--- src/rtl/instruction_fetch_if.sv ---
// Fetch-unit bus: instruction-memory address/data plus the redirect and decode handshake.
// master = fetch unit, slave = memory/decode/execute side.
interface instruction_fetch_if #(
    parameter int unsigned ADDRESS_WIDTH = 5
);
    logic [ADDRESS_WIDTH-1:0] instr_mem_addr;
    logic [31:0]              instr_mem_data;
    logic                     ifu_redirect;
    logic [31:0]              ifu_redirect_pc;
    logic                     ifu_valid;
    logic                     ifu_ready;
    logic [31:0]              ifu_instr;
    logic [31:0]              ifu_pc;
    logic                     ifu_halted;

    modport master (
        output instr_mem_addr, ifu_valid, ifu_instr, ifu_pc, ifu_halted,
        input  instr_mem_data, ifu_redirect, ifu_redirect_pc, ifu_ready
    );

    modport slave (
        input  instr_mem_addr, ifu_valid, ifu_instr, ifu_pc, ifu_halted,
        output instr_mem_data, ifu_redirect, ifu_redirect_pc, ifu_ready
    );
endinterface

--- src/rtl/instruction_fetch.sv ---
// Instruction fetch: owns the fetch PC, reads a combinational instruction memory and
// queues {pc, instr} for decode. Optional halt-on-zero-word behaviour: IFU_HALT_ON_ZERO_EN.
module instruction_fetch #(
    parameter int unsigned ADDRESS_WIDTH = 5,
    parameter logic [31:0] RESET_PC      = 32'h0000_0000,
    parameter int unsigned QUEUE_DEPTH   = 2
) (
    input logic                 ifu_clk,
    input logic                 ifu_rst_n,
    instruction_fetch_if.master bus
);
    localparam int unsigned     CntW   = $clog2(QUEUE_DEPTH + 1);
    localparam logic [CntW-1:0] DepthC = CntW'(QUEUE_DEPTH);

    typedef enum logic [0:0] {StRun, StHalt} state_e;

    state_e          state_q, state_d;
    logic [31:0]     fetch_pc_q, fetch_pc_d;
    logic [CntW-1:0] count_q, count_d, tail;
    logic [31:0]     pc_q    [QUEUE_DEPTH];
    logic [31:0]     pc_d    [QUEUE_DEPTH];
    logic [31:0]     instr_q [QUEUE_DEPTH];
    logic [31:0]     instr_d [QUEUE_DEPTH];
    logic            valid, halted, pop, fetch;
    logic            unused_pc_bits;

`ifdef IFU_HALT_ON_ZERO_EN
    assign halted = (state_q == StHalt);
`else
    assign halted = 1'b0;
`endif

    assign valid = (count_q != '0);
    assign pop   = valid & bus.ifu_ready;
    assign fetch = !bus.ifu_redirect & !halted & ((count_q < DepthC) | pop);
    // Slot that receives the pushed word once the head has been shifted out.
    assign tail  = count_q - CntW'(pop);

    assign unused_pc_bits = ^bus.ifu_redirect_pc[1:0];

    always_comb begin
        state_d    = state_q;
        fetch_pc_d = fetch_pc_q;
        count_d    = count_q;
        for (int i = 0; i < QUEUE_DEPTH; i++) begin
            pc_d[i]    = pc_q[i];
            instr_d[i] = instr_q[i];
        end

        if (bus.ifu_redirect) begin
            count_d    = '0;
            fetch_pc_d = {bus.ifu_redirect_pc[31:2], 2'b00};
            state_d    = StRun;
        end else begin
            if (pop) begin
                for (int i = 0; i < QUEUE_DEPTH - 1; i++) begin
                    pc_d[i]    = pc_q[i + 1];
                    instr_d[i] = instr_q[i + 1];
                end
                pc_d[QUEUE_DEPTH - 1]    = '0;
                instr_d[QUEUE_DEPTH - 1] = '0;
            end
            if (fetch) begin
                for (int i = 0; i < QUEUE_DEPTH; i++) begin
                    if (CntW'(i) == tail) begin
                        pc_d[i]    = fetch_pc_q;
                        instr_d[i] = bus.instr_mem_data;
                    end
                end
                fetch_pc_d = fetch_pc_q + 32'd4;
`ifdef IFU_HALT_ON_ZERO_EN
                // The zero word itself is still delivered; only later fetches stop.
                if (bus.instr_mem_data == 32'h0) begin
                    state_d = StHalt;
                end
`endif
            end
            count_d = count_q + CntW'(fetch) - CntW'(pop);
        end
    end

    always_ff @(posedge ifu_clk or negedge ifu_rst_n) begin
        if (!ifu_rst_n) begin
            state_q    <= StRun;
            fetch_pc_q <= RESET_PC;
            count_q    <= '0;
            for (int i = 0; i < QUEUE_DEPTH; i++) begin
                pc_q[i]    <= '0;
                instr_q[i] <= '0;
            end
        end else begin
            state_q    <= state_d;
            fetch_pc_q <= fetch_pc_d;
            count_q    <= count_d;
            for (int i = 0; i < QUEUE_DEPTH; i++) begin
                pc_q[i]    <= pc_d[i];
                instr_q[i] <= instr_d[i];
            end
        end
    end

    assign bus.instr_mem_addr = fetch_pc_q[ADDRESS_WIDTH+1:2];
    assign bus.ifu_valid      = valid;
    assign bus.ifu_instr      = valid ? instr_q[0] : 32'h0;
    assign bus.ifu_pc         = valid ? pc_q[0] : 32'h0;
    assign bus.ifu_halted     = halted;
endmodule
--- src/flat_wrapper.sv ---
// flat-port wrapper written by rule: the top's interface ports become plain ports
module instruction_fetch_flat 
#(
    parameter int unsigned ADDRESS_WIDTH = 5,
    parameter logic [31:0] RESET_PC      = 32'h0000_0000,
    parameter int unsigned QUEUE_DEPTH   = 2
)
  (ifu_clk, ifu_rst_n, bus_instr_mem_addr, bus_ifu_valid, bus_ifu_instr, bus_ifu_pc, bus_ifu_halted, bus_instr_mem_data, bus_ifu_redirect, bus_ifu_redirect_pc, bus_ifu_ready);
  instruction_fetch_if #(.ADDRESS_WIDTH(ADDRESS_WIDTH)) bus_i ();
  input logic ifu_clk;
  input logic ifu_rst_n;
  output wire logic [$bits(bus_i.instr_mem_addr)-1:0] bus_instr_mem_addr;
  output wire logic [$bits(bus_i.ifu_valid)-1:0] bus_ifu_valid;
  output wire logic [$bits(bus_i.ifu_instr)-1:0] bus_ifu_instr;
  output wire logic [$bits(bus_i.ifu_pc)-1:0] bus_ifu_pc;
  output wire logic [$bits(bus_i.ifu_halted)-1:0] bus_ifu_halted;
  input wire logic [$bits(bus_i.instr_mem_data)-1:0] bus_instr_mem_data;
  input wire logic [$bits(bus_i.ifu_redirect)-1:0] bus_ifu_redirect;
  input wire logic [$bits(bus_i.ifu_redirect_pc)-1:0] bus_ifu_redirect_pc;
  input wire logic [$bits(bus_i.ifu_ready)-1:0] bus_ifu_ready;
  assign bus_instr_mem_addr = bus_i.instr_mem_addr;
  assign bus_ifu_valid = bus_i.ifu_valid;
  assign bus_ifu_instr = bus_i.ifu_instr;
  assign bus_ifu_pc = bus_i.ifu_pc;
  assign bus_ifu_halted = bus_i.ifu_halted;
  assign bus_i.instr_mem_data = bus_instr_mem_data;
  assign bus_i.ifu_redirect = bus_ifu_redirect;
  assign bus_i.ifu_redirect_pc = bus_ifu_redirect_pc;
  assign bus_i.ifu_ready = bus_ifu_ready;
  instruction_fetch #(.ADDRESS_WIDTH(ADDRESS_WIDTH), .RESET_PC(RESET_PC), .QUEUE_DEPTH(QUEUE_DEPTH)) u_core (.ifu_clk(ifu_clk), .ifu_rst_n(ifu_rst_n), .bus(bus_i));
endmodule
--- config.mk ---
export PLATFORM = ihp-sg13g2
export DESIGN_NAME = instruction_fetch_flat
export DESIGN_NICKNAME = d
export VERILOG_FILES = /design/src/rtl/instruction_fetch_if.sv /design/src/rtl/instruction_fetch.sv /design/src/flat_wrapper.sv
export SDC_FILE = /design/constraint.sdc
export NUM_CORES = 1
export LEC_CHECK = 0
export ABC_AREA = 1
export BUFFER_PORTS_ARGS = -buffer_cell sg13g2_buf_2
export CAP_MARGIN = 5
export CORE_MARGIN = 20
export CORE_UTILIZATION = 40
export CTS_CLUSTER_DIAMETER = 80
export CTS_CLUSTER_SIZE = 8
export DETAILED_ROUTE_END_ITERATION = 7
export HOLD_SLACK_MARGIN = 0.02
export SLEW_MARGIN = 15
export SYNTH_ARGS = -nofsm -noshare
export SYNTH_HDL_FRONTEND = slang
export SYNTH_SLANG_ARGS = --single-unit
--- constraint.sdc ---
create_clock -name ifu_clk -period 2.8 [get_ports ifu_clk]
set_clock_uncertainty 0.2 [all_clocks]
set_input_delay 0.42 -clock ifu_clk [delete_from_list [all_inputs] [get_ports ifu_clk]]
set_output_delay 0.42 -clock ifu_clk [all_outputs]
set_load 0.01 [all_outputs]
--- ihp-sg13g2_excerpts/config.mk ---
# Some lines of ihp-sg13g2/config.mk
# A value set with ?= is a default, which the design's own settings replace.
export DONT_USE_CELLS += \
sg13g2_lgcp_1 \
sg13g2_sighold \
sg13g2_slgcp_1 \
sg13g2_dfrbp_2
export MIN_ROUTING_LAYER    ?= Metal2
export MAX_ROUTING_LAYER    ?= Metal5
--- ihp-sg13g2_excerpts/tech.lef ---
# Some lines of ihp-sg13g2/lef/sg13g2_tech.lef
LAYER Metal1
  TYPE ROUTING ;
  DIRECTION HORIZONTAL ;
  PITCH 0.42 ;
  WIDTH 0.16 ;
END Metal1
LAYER Metal2
  TYPE ROUTING ;
  DIRECTION VERTICAL ;
  PITCH 0.48 ;
  WIDTH 0.20 ;
END Metal2
LAYER Metal3
  TYPE ROUTING ;
  DIRECTION HORIZONTAL ;
  PITCH 0.42 ;
  WIDTH 0.20 ;
END Metal3
LAYER Metal4
  TYPE ROUTING ;
  DIRECTION VERTICAL ;
  PITCH 0.48 ;
  WIDTH 0.20 ;
END Metal4
LAYER Metal5
  TYPE ROUTING ;
  DIRECTION HORIZONTAL ;
  PITCH 0.42 ;
  WIDTH 0.20 ;
END Metal5
# Some lines of ihp-sg13g2/lef/sg13g2_stdcell.lef
SITE CoreSite
  CLASS CORE ;
  SIZE 0.48 BY 3.78 ;
END CoreSite
--- ihp-sg13g2_excerpts/setRC.tcl ---
# Some lines of ihp-sg13g2/setRC.tcl
# kohm/um and pF/um, for estimates until the routed wires are extracted.
set_layer_rc -layer Metal2 -resistance 2.53519E-03 -capacitance 1.69121E-04
set_layer_rc -layer Metal3 -resistance 1.54329E-03 -capacitance 1.82832E-04
set_layer_rc -layer Metal4 -resistance 6.31424E-04 -capacitance 1.66454E-04
set_layer_rc -layer Metal5 -resistance 6.84051E-04 -capacitance 8.57431E-05
set_wire_rc -signal -resistance 2.07259E-03 -capacitance 1.73072E-04
set_wire_rc -clock -resistance 2.48603E-03 -capacitance 1.44812E-04
--- ihp-sg13g2_excerpts/cells.lib ---
/* Parts of the Liberty data used for synthesis and timing (excerpt, values as in the source). It
   holds, for a selection of cell families, the type with the most total area after synthesis (run
   1). It also covers part of the worst setup path after layout (run 1). Some of that path's arcs
   have their delay table, in full. The other tables are samples, cut to their first index points.
   Everything else is left out. */
/* ihp-sg13g2/lib/sg13g2_stdcell_typ_1p20V_25C.lib */
library (sg13g2_stdcell_typ_1p20V_25C) {
  delay_model : table_lookup;
  capacitive_load_unit (1,pf);
  leakage_power_unit : "1pW";
  time_unit : "1ns";
  voltage_unit : "1V";
  nom_temperature : 25;
  nom_voltage : 1.2;
  operating_conditions (sg13g2_stdcell_typ_1p20V_25C) {
    process : 1;
    temperature : 25;
    voltage : 1.2;
  }
  power_lut_template (POWER_7x7ds1) {
    variable_1 : input_transition_time;
    variable_2 : total_output_net_capacitance;
  }
  lu_table_template (TIMING_DELAY_7x7ds1) {
    variable_1 : input_net_transition;
    variable_2 : total_output_net_capacitance;
  }
  power_lut_template (passive_POWER_7x1ds1) {
    variable_1 : input_transition_time;
  }
  cell (sg13g2_a22oi_1) {
    area : 10.8486;
    cell_leakage_power : 138.865;
    pin (Y) {
      direction : "output";
      function : "!((A1*A2)+(B1*B2))";
      max_capacitance : 0.3;
      internal_power () {
        related_pin : "B2";
        rise_power (POWER_7x7ds1) {
          index_1 ("0.0186, 0.0966");
          index_2 ("0.001, 0.0234, 0.039");
          values ( \
            "0.00281697, 0.00308297, 0.00307013", \
            "0.0025287, 0.00283682, 0.00290259" \
          );
        }
      }
    }
    pin (A1) {
      direction : "input";
      capacitance : 0.00310361;
    }
    pin (A2) {
      direction : "input";
      capacitance : 0.00309569;
    }
    pin (B1) {
      direction : "input";
      capacitance : 0.00303787;
    }
    pin (B2) {
      direction : "input";
      capacitance : 0.00301539;
    }
  }
  cell (sg13g2_dfrbpq_1) {
    area : 48.9888;
    cell_leakage_power : 510.516;
    pin (Q) {
      direction : "output";
      function : "IQ";
      max_capacitance : 0.3;
      timing () {
        related_pin : "CLK";
        timing_sense : non_unate;
        timing_type : rising_edge;
        cell_rise (TIMING_DELAY_7x7ds1) {
          index_1 ("0.0186, 0.0966, 0.174, 0.3294, 0.6408, 1.263, 2.5074");
          index_2 ("0.001, 0.0234, 0.039, 0.0648, 0.108, 0.18, 0.3");
          values ( \
            "0.156312, 0.221556, 0.264872, 0.336742, 0.456284, 0.655461, 0.98727", \
            "0.193883, 0.259702, 0.303134, 0.374646, 0.494267, 0.693571, 1.02603", \
            "0.219552, 0.28525, 0.328671, 0.400172, 0.519756, 0.718981, 1.05283", \
            "0.258003, 0.323679, 0.367198, 0.438686, 0.558207, 0.75734, 1.0894", \
            "0.313349, 0.378983, 0.422406, 0.494019, 0.613563, 0.812697, 1.14462", \
            "0.389671, 0.455303, 0.498808, 0.570266, 0.689911, 0.889149, 1.22102", \
            "0.492522, 0.55849, 0.601935, 0.673454, 0.793027, 0.992345, 1.32417" \
          );
        }
      }
    }
    pin (CLK) {
      direction : "input";
      capacitance : 0.00276968;
      internal_power () {
        rise_power (passive_POWER_7x1ds1) {
          index_1 ("0.0186, 0.0966, 0.174");
          values ( \
            "0.0110468, 0.0106605, 0.0106869" \
          );
        }
      }
    }
    pin (D) {
      direction : "input";
      capacitance : 0.00141962;
    }
    pin (RESET_B) {
      direction : "input";
      capacitance : 0.00508666;
    }
    ff (IQ,IQN) {
      clear : "RESET_B'";
      clocked_on : "CLK";
      next_state : "D";
    }
  }
  cell (sg13g2_inv_1) {
    area : 5.4432;
    cell_leakage_power : 63.0032;
    pin (Y) {
      direction : "output";
      function : "!(A)";
      max_capacitance : 0.3;
    }
    pin (A) {
      direction : "input";
      capacitance : 0.00286745;
    }
  }
  cell (sg13g2_nand2_2) {
    area : 10.8864;
    pin (Y) {
      direction : "output";
      function : "!(A*B)";
      max_capacitance : 0.6;
      timing () {
        related_pin : "A";
        timing_sense : negative_unate;
        timing_type : combinational;
        cell_fall (TIMING_DELAY_7x7ds1) {
          index_1 ("0.0186, 0.0966, 0.174, 0.3294, 0.6408, 1.263, 2.5074");
          index_2 ("0.001, 0.0468, 0.078, 0.1296, 0.216, 0.36, 0.6");
          values ( \
            "0.027759, 0.128487, 0.194985, 0.3049, 0.488909, 0.795165, 1.30555", \
            "0.0486642, 0.169885, 0.237191, 0.347275, 0.531201, 0.837848, 1.34838", \
            "0.0604594, 0.205843, 0.277278, 0.388975, 0.572965, 0.879277, 1.39052", \
            "0.0763355, 0.262417, 0.345925, 0.467489, 0.655471, 0.962134, 1.4726", \
            "0.099341, 0.346731, 0.452737, 0.598365, 0.809961, 1.12933, 1.64114", \
            "0.131764, 0.467953, 0.607116, 0.796369, 1.05556, 1.42464, 1.97195", \
            "0.178595, 0.631576, 0.82412, 1.07624, 1.41814, 1.88283, 2.53313" \
          );
        }
      }
    }
    pin (A) {
      direction : "input";
      capacitance : 0.00559162;
    }
    pin (B) {
      direction : "input";
      capacitance : 0.00571313;
    }
  }
  cell (sg13g2_nor3_2) {
    area : 16.3296;
    pin (Y) {
      direction : "output";
      function : "!(A+B+C)";
      max_capacitance : 0.6;
      timing () {
        related_pin : "C";
        timing_sense : negative_unate;
        timing_type : combinational;
        cell_rise (TIMING_DELAY_7x7ds1) {
          index_1 ("0.0186, 0.0966, 0.174, 0.3294, 0.6408, 1.263, 2.5074");
          index_2 ("0.001, 0.0468, 0.078, 0.1296, 0.216, 0.36, 0.6");
          values ( \
            "0.0462979, 0.253526, 0.390759, 0.617562, 0.997037, 1.62928, 2.68308", \
            "0.0695274, 0.282839, 0.420789, 0.648393, 1.02916, 1.66096, 2.71514", \
            "0.0837911, 0.313448, 0.451341, 0.678827, 1.05892, 1.69223, 2.74592", \
            "0.103388, 0.372808, 0.514885, 0.74282, 1.1224, 1.75539, 2.80949", \
            "0.131708, 0.469908, 0.631673, 0.872589, 1.25616, 1.88833, 2.94145", \
            "0.171893, 0.606864, 0.806901, 1.08925, 1.50625, 2.1514, 3.20189", \
            "0.229713, 0.794729, 1.05377, 1.40776, 1.91268, 2.63493, 3.73142" \
          );
        }
      }
    }
    pin (A) {
      direction : "input";
      capacitance : 0.00575969;
    }
    pin (B) {
      direction : "input";
      capacitance : 0.0057518;
    }
    pin (C) {
      direction : "input";
      capacitance : 0.00557185;
    }
  }
  cell (sg13g2_o21ai_1) {
    area : 9.072;
    cell_leakage_power : 126.64;
    pin (Y) {
      direction : "output";
      function : "!((A1+A2)*B1)";
      max_capacitance : 0.3;
    }
    pin (A1) {
      direction : "input";
      capacitance : 0.00337155;
    }
    pin (A2) {
      direction : "input";
      capacitance : 0.0033406;
    }
    pin (B1) {
      direction : "input";
      capacitance : 0.00320963;
    }
  }
}
Yosys cells after proc, flatten, opt, wreduce, memory -nomap -nowiden
Cells that the tools add are included.
{"block": "totals", "regBits": 162, "wordCells": 32, "out_inout_bits": 71, "inputBits": 68}
{"block": "classes", "muxes": 13, "n_bitwise": 3, "reduce_logical": 4, "n_addsub": 4, "n_eq_ne": 1, "magnitude_cmp": 1}
{"cell": "$mux W32", "count": 8}
{"cell": "$mux W64", "count": 4}
{"cell": "$add A32 B3 Y32 const B", "count": 1}
{"cell": "$reduce_bool A2 Y1", "count": 2}
{"cell": "$sub A2 B1 Y2", "count": 2}
{"cell": "$add A2 B1 Y2", "count": 1}
{"cell": "$and A1 B1 Y1", "count": 2}
{"cell": "$eq A1 B2 Y1 const A", "count": 1}
{"cell": "$logic_not A2 Y1", "count": 1}
{"cell": "$lt A2 B2 Y1 const B", "count": 1}
{"cell": "$mux W2", "count": 1}
{"cell": "$logic_not A1 Y1", "count": 1}
{"cell": "$or A1 B1 Y1", "count": 1}

Depth between registers and ports, before layout
Gate-level depths: netlist (run 1).
{"block": "depth", "word_depth": 7, "ltp_mapped": 14, "depth_no_buf": 14}

Worst setup path before layout (run 1)
No wires, ideal clock.
{"block": "synth_path", "kind": "flip-flop to flip-flop", "startpoint": "register u_core.fetch_pc_q[2]", "endpoint": "register u_core.fetch_pc_q[31]", "synth_period_minus_slack_ns": 2.190, "arrival_ns": 1.874, "stages_incl_launch_ff": 15, "setup_slack_ns": 0.610, "setup_ns": 0.117, "path_buffers": 0, "t_required_ns": 2.483, "path_cell_list": "dfrbpq_1 -> nand2_2 -> nor3_2 -> nand4_1 -> nor3_2 -> nand4_1 -> nor3_2 -> nand3_1 -> nor3_2 -> nand3_1 -> nor3_2 -> nand2_2 -> nand2_2 -> nand3_1 -> nand2_1"}
{"block": "synth_via", "elab_chain_len": 3}
{"element": "start: declaration", "line": "instruction_fetch.sv:18", "source": "logic [31:0] fetch_pc_q, fetch_pc_d;"}
{"element": "start signal: assignment", "line": "instruction_fetch.sv:93", "source": "fetch_pc_q <= fetch_pc_d;"}
{"element": "$add A32 B3 Y32", "line": "instruction_fetch.sv:70", "source": "fetch_pc_d = fetch_pc_q + 32'd4;"}
{"element": "$mux W32", "line": "instruction_fetch.sv:63", "source": "if (fetch) begin"}
{"element": "$mux W32", "line": "instruction_fetch.sv:50", "source": "if (bus.ifu_redirect) begin"}
Every way passes these cells. The select of a mux whose other input is x is not followed.
A chain may end at the register's enable or synchronous reset.

Worst setup path after layout (run 1)
{"block": "layout_path", "startpoint": "register u_core.fetch_pc_q[3]", "endpoint": "register u_core.fetch_pc_q[31]"}
The elaborated chain is that of the path after synthesis.

Cells and area after synthesis (run 1), for the excerpt's cell types
{"cell": "dfrbpq_1", "count": 160, "total_area_um2": 7838.2}
{"cell": "a22oi_1", "count": 83, "total_area_um2": 900.4}
{"cell": "inv_1", "count": 160, "total_area_um2": 870.9}
{"cell": "o21ai_1", "count": 94, "total_area_um2": 852.8}
{"cell": "nor3_2", "count": 5, "total_area_um2": 81.6}
{"cell": "nand2_2", "count": 4, "total_area_um2": 43.5}
{"cell": "types not in the excerpt (16)", "count": 439, "total_area_um2": 3748.6}
{"cell": "total", "count": 945, "total_area_um2": 14336.1}

Cell delays on the worst setup path of the routed design (run 1)
Loads are pin plus wire capacitance. Wire resistance can move a delay away from a plain table lookup.
{"block": "layout_launch", "kind": "flip-flop to flip-flop", "launch_clk_at_ns": 0.3739}
{"cell": "dfrbpq_1", "pins": "CLK->Q", "edges": "rise->rise", "input_wire_delay_ns": 0.0000, "in_slew_ns": 0.0258, "fanout": 6, "load_pF": 0.0350, "cell_delay_ns": 0.2570, "out_arrival_ns": 0.6309}
{"cell": "nand2_2", "pins": "A->Y", "edges": "rise->fall", "input_wire_delay_ns": 0.0003, "in_slew_ns": 0.1471, "fanout": 2, "load_pF": 0.0106, "cell_delay_ns": 0.0852, "out_arrival_ns": 0.7164}
{"cell": "nor3_2", "pins": "C->Y", "edges": "fall->rise", "input_wire_delay_ns": 0.0001, "in_slew_ns": 0.0624, "fanout": 3, "load_pF": 0.0165, "cell_delay_ns": 0.1304, "out_arrival_ns": 0.8470}
{"cell": "nand4_1", "pins": "A->Y", "edges": "rise->fall", "input_wire_delay_ns": 0.0003, "in_slew_ns": 0.1374, "fanout": 2, "load_pF": 0.0126, "cell_delay_ns": 0.1932, "out_arrival_ns": 1.0404}
{"cell": "nor3_2", "pins": "C->Y", "edges": "fall->rise", "input_wire_delay_ns": 0.0002, "in_slew_ns": 0.1780, "fanout": 3, "load_pF": 0.0151, "cell_delay_ns": 0.1552, "out_arrival_ns": 1.1958}
{"cell": "nand4_1", "pins": "A->Y", "edges": "rise->fall", "input_wire_delay_ns": 0.0002, "in_slew_ns": 0.1437, "fanout": 2, "load_pF": 0.0141, "cell_delay_ns": 0.2086, "out_arrival_ns": 1.4046}
{"cell": "nor3_2", "pins": "C->Y", "edges": "fall->rise", "input_wire_delay_ns": 0.0002, "in_slew_ns": 0.1942, "fanout": 3, "load_pF": 0.0158, "cell_delay_ns": 0.1620, "out_arrival_ns": 1.5669}
{"cell": "nand3_1", "pins": "A->Y", "edges": "rise->fall", "input_wire_delay_ns": 0.0002, "in_slew_ns": 0.1497, "fanout": 2, "load_pF": 0.0136, "cell_delay_ns": 0.1705, "out_arrival_ns": 1.7376}
{"cell": "nor3_2", "pins": "C->Y", "edges": "fall->rise", "input_wire_delay_ns": 0.0002, "in_slew_ns": 0.1472, "fanout": 4, "load_pF": 0.0222, "cell_delay_ns": 0.1825, "out_arrival_ns": 1.9204}
{"cell": "nand3_1", "pins": "A->Y", "edges": "rise->fall", "input_wire_delay_ns": 0.0004, "in_slew_ns": 0.1802, "fanout": 2, "load_pF": 0.0110, "cell_delay_ns": 0.1612, "out_arrival_ns": 2.0819}
{"cell": "nor3_2", "pins": "C->Y", "edges": "fall->rise", "input_wire_delay_ns": 0.0001, "in_slew_ns": 0.1320, "fanout": 4, "load_pF": 0.0243, "cell_delay_ns": 0.1883, "out_arrival_ns": 2.2702}
{"cell": "nand2_2", "pins": "A->Y", "edges": "rise->fall", "input_wire_delay_ns": 0.0004, "in_slew_ns": 0.1906, "fanout": 2, "load_pF": 0.0107, "cell_delay_ns": 0.0938, "out_arrival_ns": 2.3644}
{"cell": "nand2_2", "pins": "A->Y", "edges": "fall->rise", "input_wire_delay_ns": 0.0001, "in_slew_ns": 0.0688, "fanout": 1, "load_pF": 0.0036, "cell_delay_ns": 0.0370, "out_arrival_ns": 2.4015}
{"cell": "nand3_1", "pins": "A->Y", "edges": "rise->fall", "input_wire_delay_ns": 0.0000, "in_slew_ns": 0.0353, "fanout": 1, "load_pF": 0.0033, "cell_delay_ns": 0.0639, "out_arrival_ns": 2.4654}
{"cell": "nand2_1", "pins": "A->Y", "edges": "fall->rise", "input_wire_delay_ns": 0.0000, "in_slew_ns": 0.0610, "fanout": 1, "load_pF": 0.0019, "cell_delay_ns": 0.0370, "out_arrival_ns": 2.5024}
{"block": "layout_capture", "arrival_ns": 2.5024, "t_required_ns": 2.8542, "setup_slack_ns": 0.3518}

==> results of run 1 <==
==> logic make-up (layout without fill, tap and decap cells) <==
| logic type | after synthesis | count (layout) | synth area share, % |
|---|---|---|---|
| other | 1 | 1 | 0.0506 |
| XOR/XNOR | 12 | 12 | 1.21 |
| AND/OR/NAND/NOR | 281 | 281 | 15.9 |
| flip-flops | 160 | 160 | 54.7 |
| AO/OA/AOI/OAI | 251 | 251 | 16.9 |
| buffers and inverters | 240 | 494 | 11.2 |
==> registers in the layout, summed over array words and instances (netlist names) <==
register,cells
u_core.count_q,2
u_core.fetch_pc_q,30
u_core.instr_q,64
u_core.pc_q,64
==> power breakdown <==
group          internal, mW  total [mW]  switching (mW)
clock network          1.69        2.47           0.775
registers              3.57        3.69           0.119
logic                 0.322       0.825           0.503
==> worst max-delay path: stages, from the launching register on <==
cell and delay, ns:
dfrbpq_1 0.26, nand2_2 0.09, nor3_2 0.13, nand4_1 0.19
nor3_2 0.16, nand4_1 0.21, nor3_2 0.16, nand3_1 0.17
nor3_2 0.18, nand3_1 0.16, nor3_2 0.19, nand2_2 0.09
nand2_2 0.04, nand3_1 0.06, nand2_1 0.04
==> synthesized netlist by cell type, drive strengths merged <==
library cell	number
tielo	1
nand3	82
dfrbpq	160
nor2	88
nand4	2
buf	77
nor2b	4
nor3	11
o21ai	94
a22oi	83
xnor2	12
nand3b	1
nand2b	2
inv	163
a21oi	73
nand2	91
a21o	1
==> worst paths after layout <==
path / endpoint / depth (start not counted) / slack [ns]
setup / recovery: u_core.fetch_pc_q[31] / 14 / 0.35
hold / removal: u_core.instr_q[1] / 3 / 0.03
setup reg to reg: u_core.fetch_pc_q[31] / 14 / 0.35
hold reg to reg: u_core.pc_q[1] / 1 / 0.07
max in group asynchronous: u_core.pc_q[60] / 4 / 1.55
min in group asynchronous: u_core.instr_q[27] / 1 / 0.10
==> layer usage <==
metal   GRT usage (%)  vias to the layer above  wire [um]
Metal5              0                        -          0
Metal4              0                        2        667
Metal3           13.4                      128      14700
Metal2           19.6                     3139      16500
Metal1              -                     3738          -
==> cells in the final DEF (no fill, tap or decap), types with 2 or more instances in the layout <==
master         synthesis  final
nand2_1               87     87
inv_2                  3      3
nand3_1               82     82
nand2b_1               2      2
nor3_1                 6      6
inv_1                160    160
a22oi_1               83     83
buf_2                  0    144
buf_16                 0     16
buf_1                 67    115
nand4_1                2      2
nand2_2                4      4
buf_8                  9     33
xnor2_1               12     12
nor3_2                 5      5
o21ai_1               94     94
nor2b_1                4      4
nor2_1                88     88
dfrbpq_1             160    160
a21oi_1               73     73
dlygate4sd3_1          0     23
==> stage by stage <==
| stage | cells | area [sq um] | hold slack [ns] | worst slack (ns) | utilization, % |
|---|---|---|---|---|---|
| final | 1199 | 17600 | 0.0335 | 0.352 | 50.4 |
| after global routing | 1199 | 17600 | 0.0214 | 0.128 | 50.4 |
| after CTS | 1197 | 17600 | 0.0211 | 0.348 | 50.3 |
| after detailed placement | 1127 | 15800 | 0.0682 | 0.388 | 45.0 |
| after global placement | 1127 | 15800 | 0.0667 | 0.442 | 45.0 |
| after floorplan | 945 | 14300 | 0.0571 | 0.610 | - |
==> area by class of cell <==
| cell class | instances | area [sq um] | area share, % |
|---|---|---|---|
| clock buffers | 49 | 1500 | 8.52 |
| inverters | 163 | 893 | 5.06 |
| multi-input cells | 544 | 4890 | 27.7 |
| flip-flops and latches | 160 | 7840 | 44.4 |
| tie cells | 1 | 7.26 | 0.0411 |
| repair buffers | 282 | 2520 | 14.3 |
==> summary.md, run 1 <==
| Metric | Value |
|---|---|
| FF-to-FF Start | `u_core.fetch_pc_q[3]` |
| CTS tree | `done` |
| Cell variety after synth | `22` |
| CTS Hold Bufs | `21` |
| Sum Neg Setup Slack | `0 ns` |
| Register bit total from synthesis | `between 150 and 200` |
| # Taps | `0` |
| Fillcell total | `approximately 2000` |
| CP startpoint | `u_core.fetch_pc_q[3]` |
| Initial antenna violation count | `0` |
| Slew of the pin with the lowest slew margin | `about 0.54 ns` |
| Post-synth top area cell | `dfrbpq_1` |
| Max-slew violation count | `0` |
| Ys Warns | `1` |
| Worst EP required | `about 2.9 ns` |
| Endpoint type of the worst setup path | `flop` |
| Io pins | `roughly 140` |
| Static Leak | `~1200 nW` |
| Total GRT Usage | `roughly 8.1%` |
| Maximum net fanout on the critical path | `6` |
| Cells after Synth | `945` |
| Largest net degree at the start of global routing | `17` |
| Nets | `roughly 1300` |
| Final setup viols | `0` |
| Hold Path Class | `input port to flop` |
| Period minus WS final | `2.45 ns` |
| Core area | `35000 sq um` |
| Routed via count | `7007` |
| Htree depth | `5` |
| WS Path Type | `flop to flop` |
| Status | `finished with violations` |
| Worst-Skew Late Latency | `approximately 0.38 ns` |
| Detailed placement HPWL | `around 24000 um` |
| Initial core utilization | `slightly above 40%` |
| Global-route wire length before repair | `about 50000 um` |
| Average size of a mapped cell | `roughly 15 sq um` |
| Die W | `between 200 and 250 um` |
| GRT Residual Overflow | `0` |
| Die outline height | `~230 um` |
| Vias in the first global route | `between 7000 and 8000` |
| Critical Path AT | `2.50 ns` |
| GP Congestion | `0.512` |
| Root Buffer | `buf_8` |
| Max Fclk | `408 MHz` |
| Drt pass-1 iters | `5` |
| # Max-Cap Violations | `0` |
| 1st-iter DRT viols | `310` |
| Final Hold Fails | `0` |
| Post_cts resized | `0` |
| Num CTS Buffers | `slightly below 50` |
| Routed len/inst | `approximately 27 um` |
| Clock transition at path regs | `0.03 ns` |
| Share of cells above drive strength 1 | `17.1%` |
| Power Density | `a little under 400 nW/um^2` |
| Hold Path Origin | `bus_instr_mem_data[1]` |
| Pwr Total | `6.99 mW` |
| Vias per cell | `5.84` |
| # diodes | `0` |
| Port-buffer cells | `approximately 140` |
| Setup Fix Bufs, Post-CTS | `0` |
| Peak supply drop | `5.95 mV` |
| Share of the synthesized area in the top cell type | `a little over half` |
| Cell Area, Synth | `14300 sq um` |
| DRC errors left | `0` |
| Unrepaired setup endpoints after global routing | `no` |
| Layout area overhead | `23.1%` |
| Failing checks | `fanout limit` |
| Sink Count | `160` |
| Final Cycle Share | `87.4%` |
| Antenna Nets Post-Route | `0` |
| Max-fanout violation count | `1` |
| Startpoint types | `flop` |
| Cell row count | `just under 50` |
| Synth area leaders | `dfrbpq_1 55%, a22oi_1 6.3%, inv_1 6.1%` |
| Max transition margin | `78.4%` |
| Die area | `around 53000 sq um` |
| Net count after synthesis | `between 1000 and 1500` |
| Seq/Total Area, Yosys | `~55%` |
| Bufs on Longest Clock Path | `3` |
| WL final | `between 30000 and 40000 um` |
Note: power is estimated with default switching activity, not from simulation.
==> inputs of run 2 (changes only) <==
--- a/config.mk
+++ b/config.mk
@@ -15,3 +15,3 @@
 export DETAILED_ROUTE_END_ITERATION = 7
-export HOLD_SLACK_MARGIN = 0.02
+export HOLD_SLACK_MARGIN = 0.06
 export SLEW_MARGIN = 15
--- a/constraint.sdc
+++ b/constraint.sdc
@@ -4,2 +4,2 @@
 set_output_delay 0.42 -clock ifu_clk [all_outputs]
-set_load 0.01 [all_outputs]
+set_load 0.005 [all_outputs]
==> run 2 against run 1 <==
The flow still finishes with violations (fanout limit). Sequential share of layout area is 1.4 points lower. Final area rose by 3.2%. Non-clock buffer count increased by 31. Sequential power is essentially flat. Via count is 1.5% higher. Worst hold slack improved by 0.042 ns. Critical path depth unchanged. Final cell count grew 2.6%. First-iteration DRC count rose by 11%. Die area stayed put. Count of clock-buffer cells in the layout unchanged. Critical path type unchanged. Largest cell class unchanged.
==> summary.md, run 2 (synthesized netlist as in run 1, its figures left out) <==
| Metric | Value |
|---|---|
| Status | `finished with violations` |
| Failing checks | `fanout limit` |
| 1st-iter DRT viols | `roughly 350` |
| Final setup viols | `0` |
| DR WL Metal3 | `approximately 15000 um` |
| Max layer used | `Metal5` |
| Hold Path Class | `flop to flop` |
| Power Density | `~380 nW/um^2` |
| GP Congestion | `between 0.5 and 0.6` |
| Combinational power share | `about an eighth` |
| Core area | `roughly 35000 sq um` |
| Final Hold Fails | `0` |
| Max transition margin | `81.0%` |
| Endpoint type of the worst setup path | `flop` |
| GRT Residual Overflow | `0` |
| Final Cycle Share | `between 80% and 90%` |
| Total GRT Usage | `between 8 and 9%` |
| Hold Path Cell Cnt | `1` |
| # Taps | `0` |
| Static Leak | `approximately 1200 nW` |
| Max-fanout violation count | `1` |
| Reg-to-Reg End | `u_core.fetch_pc_q[31]` |
| Clock Power Share | `roughly a third` |
| Hold Slack | `around 0.076 ns` |
| Startpoint types | `flop` |
| Vias per cell | `5.78` |
| Sw frac | `around a fifth` |
| Antenna Nets Post-Route | `0` |
| Bufs on Longest Clock Path | `3` |
| Num CTS Buffers | `a little under 50` |
| # Max-Cap Violations | `0` |
| CTS tree | `done` |
| Global-route wire length before repair | `slightly below 50000 um` |
| Crit-path most repeated cell | `nor3_2` |
| DRC errors left | `0` |
| Share of cells above drive strength 1 | `between 15 and 20%` |
| Io pins | `139` |
| Post_cts resized | `0` |
| Initial core utilization | `40.9%` |
| Initial antenna violation count | `0` |
| WL final | `31900 um` |
| WL Metal4 | `~550 um` |
| WS Path Type | `flop to flop` |
| Slew of the pin with the lowest slew margin | `between 0.4 and 0.5 ns` |
| Regs by FF count | `u_core.instr_q x64, u_core.pc_q x64, u_core.fetch_pc_q x30` |
| Nets | `1300` |
| Setup Fix Bufs, Post-CTS | `0` |
| Maximum net fanout on the critical path | `6` |
| Sink Count | `160` |
| Max-slew violation count | `0` |
| CP startpoint | `u_core.fetch_pc_q[3]` |
| Worst-Skew Late Latency | `~0.37 ns` |
| Layout area overhead | `27.1%` |
| Detailed placement HPWL | `approximately 24000 um` |
| Setup slack, reg-to-reg | `0.37 ns` |
| Die area | `52600 sq um` |
| Peak supply drop | `roughly 5.9 mV` |
| Sum Neg Setup Slack | `0 ns` |
| Routed length on Metal2 | `16600 um` |
| Most frequent cells in the layout | `160 x inv_1, 160 x dfrbpq_1, 142 x buf_2` |
| CP peak stage delay | `0.26 ns` |
| Htree depth | `5` |
| Period minus WS final | `2.43 ns` |
| Port-buffer cells | `around 140` |
| Root Buffer | `buf_8` |
| Critical Path AT | `2.48 ns` |
| # diodes | `0` |
| CP cell instances | `nand2_2, nor3_2, nand4_1, nor3_2, nand4_1, nor3_2, nand3_1, nor3_2, nand3_1, nor3_2, nand2_2, nand2_2, nand3_1, nand2_1` |
| Drt pass-1 iters | `4` |
| Routed len/inst | `about 26 um` |
| Fillcell total | `about 2000` |
| Sequential power share | `a little over half` |
| Die outline height | `around 230 um` |
| Vias in the first global route | `around 7300` |
| Crit-path slowest cell | `dfrbpq_1` |
| Cell row count | `49` |
| CTS Hold Bufs | `54` |
| Psw | `approximately 1.4 mW` |
| Unrepaired setup endpoints after global routing | `no` |
| R2R depth | `14` |
| Pint | `5.62 mW` |
| Worst EP required | `2.85 ns` |
| Die W | `229 um` |
| Largest net degree at the start of global routing | `17` |
| CP Capture Point | `u_core.fetch_pc_q[31]` |
| Max Fclk | `slightly above 400 MHz` |
| FF-to-FF Start | `u_core.fetch_pc_q[3]` |
| Clock transition at path regs | `about 0.030 ns` |
| Routed via count | `7110` |
-- run 2: metrics by stage --
step / instance area, sq um / setup WS [ns] / std cells / power [mW] / util, %
2_1_floorplan: 14300 / 0.610 / 945 / 4.15 / -
3_3_place_gp: 15800 / 0.440 / 1126 / 4.48 / 45.2
3_5_place_dp: 15800 / 0.418 / 1126 / 4.50 / 45.2
4_1_cts: 18200 / 0.281 / 1229 / 7.00 / 52.0
5_1_grt: 18200 / 0.0810 / 1230 / 7.24 / 52.0
6_report: 18200 / 0.369 / 1230 / 6.98 / 52.0
-- run 2: how the worst min path moves through the flow --
stage,from,endpoint,slack (ns)
4_1_cts,bus_ifu_redirect_pc[5],u_core.fetch_pc_q[5],0.07
3_5_place_dp,u_core.pc_q[0],u_core.pc_q[0],0.07
5_1_grt,bus_ifu_redirect_pc[29],u_core.fetch_pc_q[29],0.07
3_3_place_gp,u_core.pc_q[0],u_core.pc_q[0],0.07
6_report,u_core.pc_q[0],u_core.pc_q[0],0.08
2_1_floorplan,u_core.pc_q[0],u_core.pc_q[0],0.06
-- run 2: cell type report --
type,instances,area [sq um],share of cell area (%)
clock buffer,49,1500,8.26
inverter,163,893,4.90
multi-input combinational,544,4890,26.8
sequential,160,7840,43.0
timing repair buffer,313,3090,17.0
tie,1,7.26,0.0398
-- run 2: power by group through the flow --
stage / Combinational [mW] / Clock [mW] / Sequential, mW
2_1_floorplan: 0.468 / 0 / 3.68
3_3_place_gp: 0.774 / 0 / 3.71
3_5_place_dp: 0.788 / 0 / 3.71
4_1_cts: 0.843 / 2.47 / 3.69
5_1_grt: 0.947 / 2.58 / 3.72
6_report: 0.834 / 2.46 / 3.69
-- run 2: worst max-delay path, delay by kind of cell (launching register included) --
family | cells | cell delay (ns)
flops | 1 | 0.26
simple gates | 14 | 1.85
-- run 2: layer usage --
layer   vias to the layer above  track usage (%)
Metal3                      121             13.4
Metal4                        2           0.0168
Metal2                     3199             19.3
Metal5                        -                0
Metal1                     3788                -
==> inputs of run 3 (changes only) <==
BUFFER_PORTS_ARGS = -buffer_cell sg13g2_buf_1   (was -buffer_cell sg13g2_buf_2)
HOLD_SLACK_MARGIN = 0.12   (was 0.06)
==> run 3 against run 2 <==
The flow still finishes with violations (fanout limit). Utilization rose by 6.5 points. Via count rose by 10%. Global-route usage rose by 0.67 points. Total power rose by 6.3%. Largest cell class unchanged. Register-to-register slack got worse by 0.02 ns. Critical endpoint unchanged. Maximum frequency fell by 0.97%.
==> summary.md, run 3 (synthesized netlist as in run 1, its figures left out) <==
| Metric | Value |
|---|---|
| Post-DP Area | `about 16000 sq um` |
| Regs by FF count | `u_core.instr_q x64, u_core.pc_q x64, u_core.fetch_pc_q x30` |
| CP peak stage delay | `~0.25 ns` |
| Post_cts resized | `0` |
| Core area | `approximately 35000 sq um` |
| CP cell instances | `nand2_2, nor3_2, nand4_1, buf_2, nor3_2, nand4_1, nor3_2, nand3_1, nor3_2, nand3_1, nor3_2, nand2_2, nand2_2, nand3_1, nand2_1` |
| Layout area overhead | `42.8%` |
| Placed cells | `1122` |
| DR WL Metal3 | `~15000 um` |
| Final Util | `between 50% and 60%` |
| 1st-iter DRT viols | `between 400 and 500` |
| Cell row count | `approximately 50` |
| Bufs on Longest Clock Path | `3` |
| Vias per cell | `5.65` |
| Unrepaired setup endpoints after global routing | `no` |
| Status | `finished with violations` |
| DRC errors left | `0` |
| Slew of the pin with the lowest slew margin | `0.483 ns` |
| Maximum net fanout on the critical path | `6` |
| Power Density | `roughly 360 nW/um^2` |
| Worst Path Buf+Inv | `1` |
| Die outline height | `about 230 um` |
| Design area | `between 20000 and 25000 sq um` |
| Max Fclk | `around 410 MHz` |
| Routed via count | `a little under 8000` |
| Drt pass-1 iters | `4` |
| Port-buffer cells | `approximately 140` |
| Initial core utilization | `roughly 40%` |
| Crit-path slowest cell | `dfrbpq_1` |
| Final Cycle Share | `~88%` |
| Initial antenna violation count | `0` |
| Largest net degree at the start of global routing | `17` |
| Max-slew violation count | `0` |
| Final Hold Fails | `0` |
| Crit-path most repeated cell | `nor3_2` |
| Non-filler instance count after layout | `1385` |
| Share of cells above drive strength 1 | `under 10%` |
| Startpoint types | `flop` |
| WS Path Type | `flop to flop` |
| Setup slack, reg-to-reg | `approximately 0.35 ns` |
| Clock transition at path regs | `approximately 0.03 ns` |
| Root Buffer | `buf_8` |
| Io pins | `about 140` |
| Sum Neg Setup Slack | `0 ns` |
| GRT Residual Overflow | `0` |
| Max-fanout violation count | `1` |
| Die area | `52600 sq um` |
| Endpoint type of the worst setup path | `flop` |
| Total GRT Usage | `slightly below 9%` |
| Detailed placement HPWL | `around 23000 um` |
| Max transition margin | `80.7%` |
| Routed length on Metal2 | `between 15000 and 20000 um` |
| GP Congestion | `roughly 0.51` |
| WL Metal4 | `~1100 um` |
| Vias in the first global route | `about 8100` |
| Crit-path leading delay family | `simple AND/OR/NAND/NOR gates` |
| FF-to-FF Start | `u_core.fetch_pc_q[2]` |
| Period minus WS final | `roughly 2.5 ns` |
| Most common cell after layout, fill and taps aside | `buf_1` |
| CP Capture Point | `u_core.fetch_pc_q[31]` |
| Fillcell total | `roughly 1800` |
| Peak supply drop | `around 15 mV` |
| Die W | `between 200 and 250 um` |
| Crit path depth | `15` |
| # diodes | `0` |
| Final setup viols | `0` |
| Reg-to-Reg End | `u_core.fetch_pc_q[31]` |
| Num CTS Buffers | `a little under 50` |
| Critical Path AT | `between 2 and 3 ns` |
| Worst-Skew Late Latency | `roughly 0.37 ns` |
| R2R depth | `15` |
| Sink Count | `160` |
| # Taps | `0` |
| Antenna Nets Post-Route | `0` |
| Failing checks | `fanout limit` |
| CP startpoint | `u_core.fetch_pc_q[2]` |
| Worst EP required | `approximately 2.9 ns` |
| Static Leak | `1080 nW` |
| Nets | `~1500` |
| Most frequent cells in the layout | `244 x buf_1, 211 x dlygate4sd3_1, 160 x inv_1, 160 x dfrbpq_1, 94 x o21ai_1` |
| # Max-Cap Violations | `0` |
| Hold Path Class | `flop to flop` |
| Routed len/inst | `24.7 um` |
| Hold Slack | `between 0.1 and 0.15 ns` |
| Htree depth | `5` |
| Global-route wire length before repair | `roughly 53000 um` |
| CTS tree | `done` |
| WL final | `around 34000 um` |
## run 3: cell type report
class,count,area [sq um],share of cell area (%)
flip-flops and latches,160,7840,38.3
repair buffers,468,5350,26.1
multi-input cells,544,4890,23.9
clock buffers,49,1500,7.34
inverters,163,893,4.36
tie cells,1,7.26,0.0354
## run 3: how the worst min path moves through the flow
stage,cells past startpoint,from,slack (ns),to
final,2,u_core.instr_q[38],0.11,u_core.instr_q[38]
after global routing,2,u_core.instr_q[38],0.14,u_core.instr_q[38]
after detailed placement,1,u_core.pc_q[0],0.07,u_core.pc_q[0]
after floorplan,1,u_core.pc_q[0],0.06,u_core.pc_q[0]
after global placement,1,u_core.pc_q[0],0.07,u_core.pc_q[0]
after CTS,2,u_core.pc_q[56],0.12,u_core.pc_q[56]
## run 3: worst reg2reg max path: cells and delay by family (launching register included)
kind          cells  stage delay (ns)
flops             1             0.25
buf+inv           1             0.12
simple gates     14             1.79
## run 3: power breakdown
part           internal, mW  switching [mW]
clock                  1.69           0.772
sequential             3.57          0.0992
combinational         0.735           0.552
total                  6.00            1.42
## run 3: metal layers
layer	share of wire, %	GRT usage (%)
Metal4	3.1	0.319
Metal2	53	21.5
Metal5	0.061	0
Metal3	44	13.9
## run 3: through the flow
step / power [mW] / setup slack [ns]
2_1_floorplan: 4.15 / 0.610
3_3_place_gp: 4.43 / 0.343
3_5_place_dp: 4.45 / 0.251
4_1_cts: 7.41 / 0.227
5_1_grt: 7.71 / 0.0663
6_report: 7.43 / 0.345
## run 3: timing repair
item / 4_1_cts / 5_1_grt
hold buffers: 211 / 0
endpoints found under the hold margin: 150 / 0
setup buffers: 0 / 3
setup endpoints to repair: 0 / 3
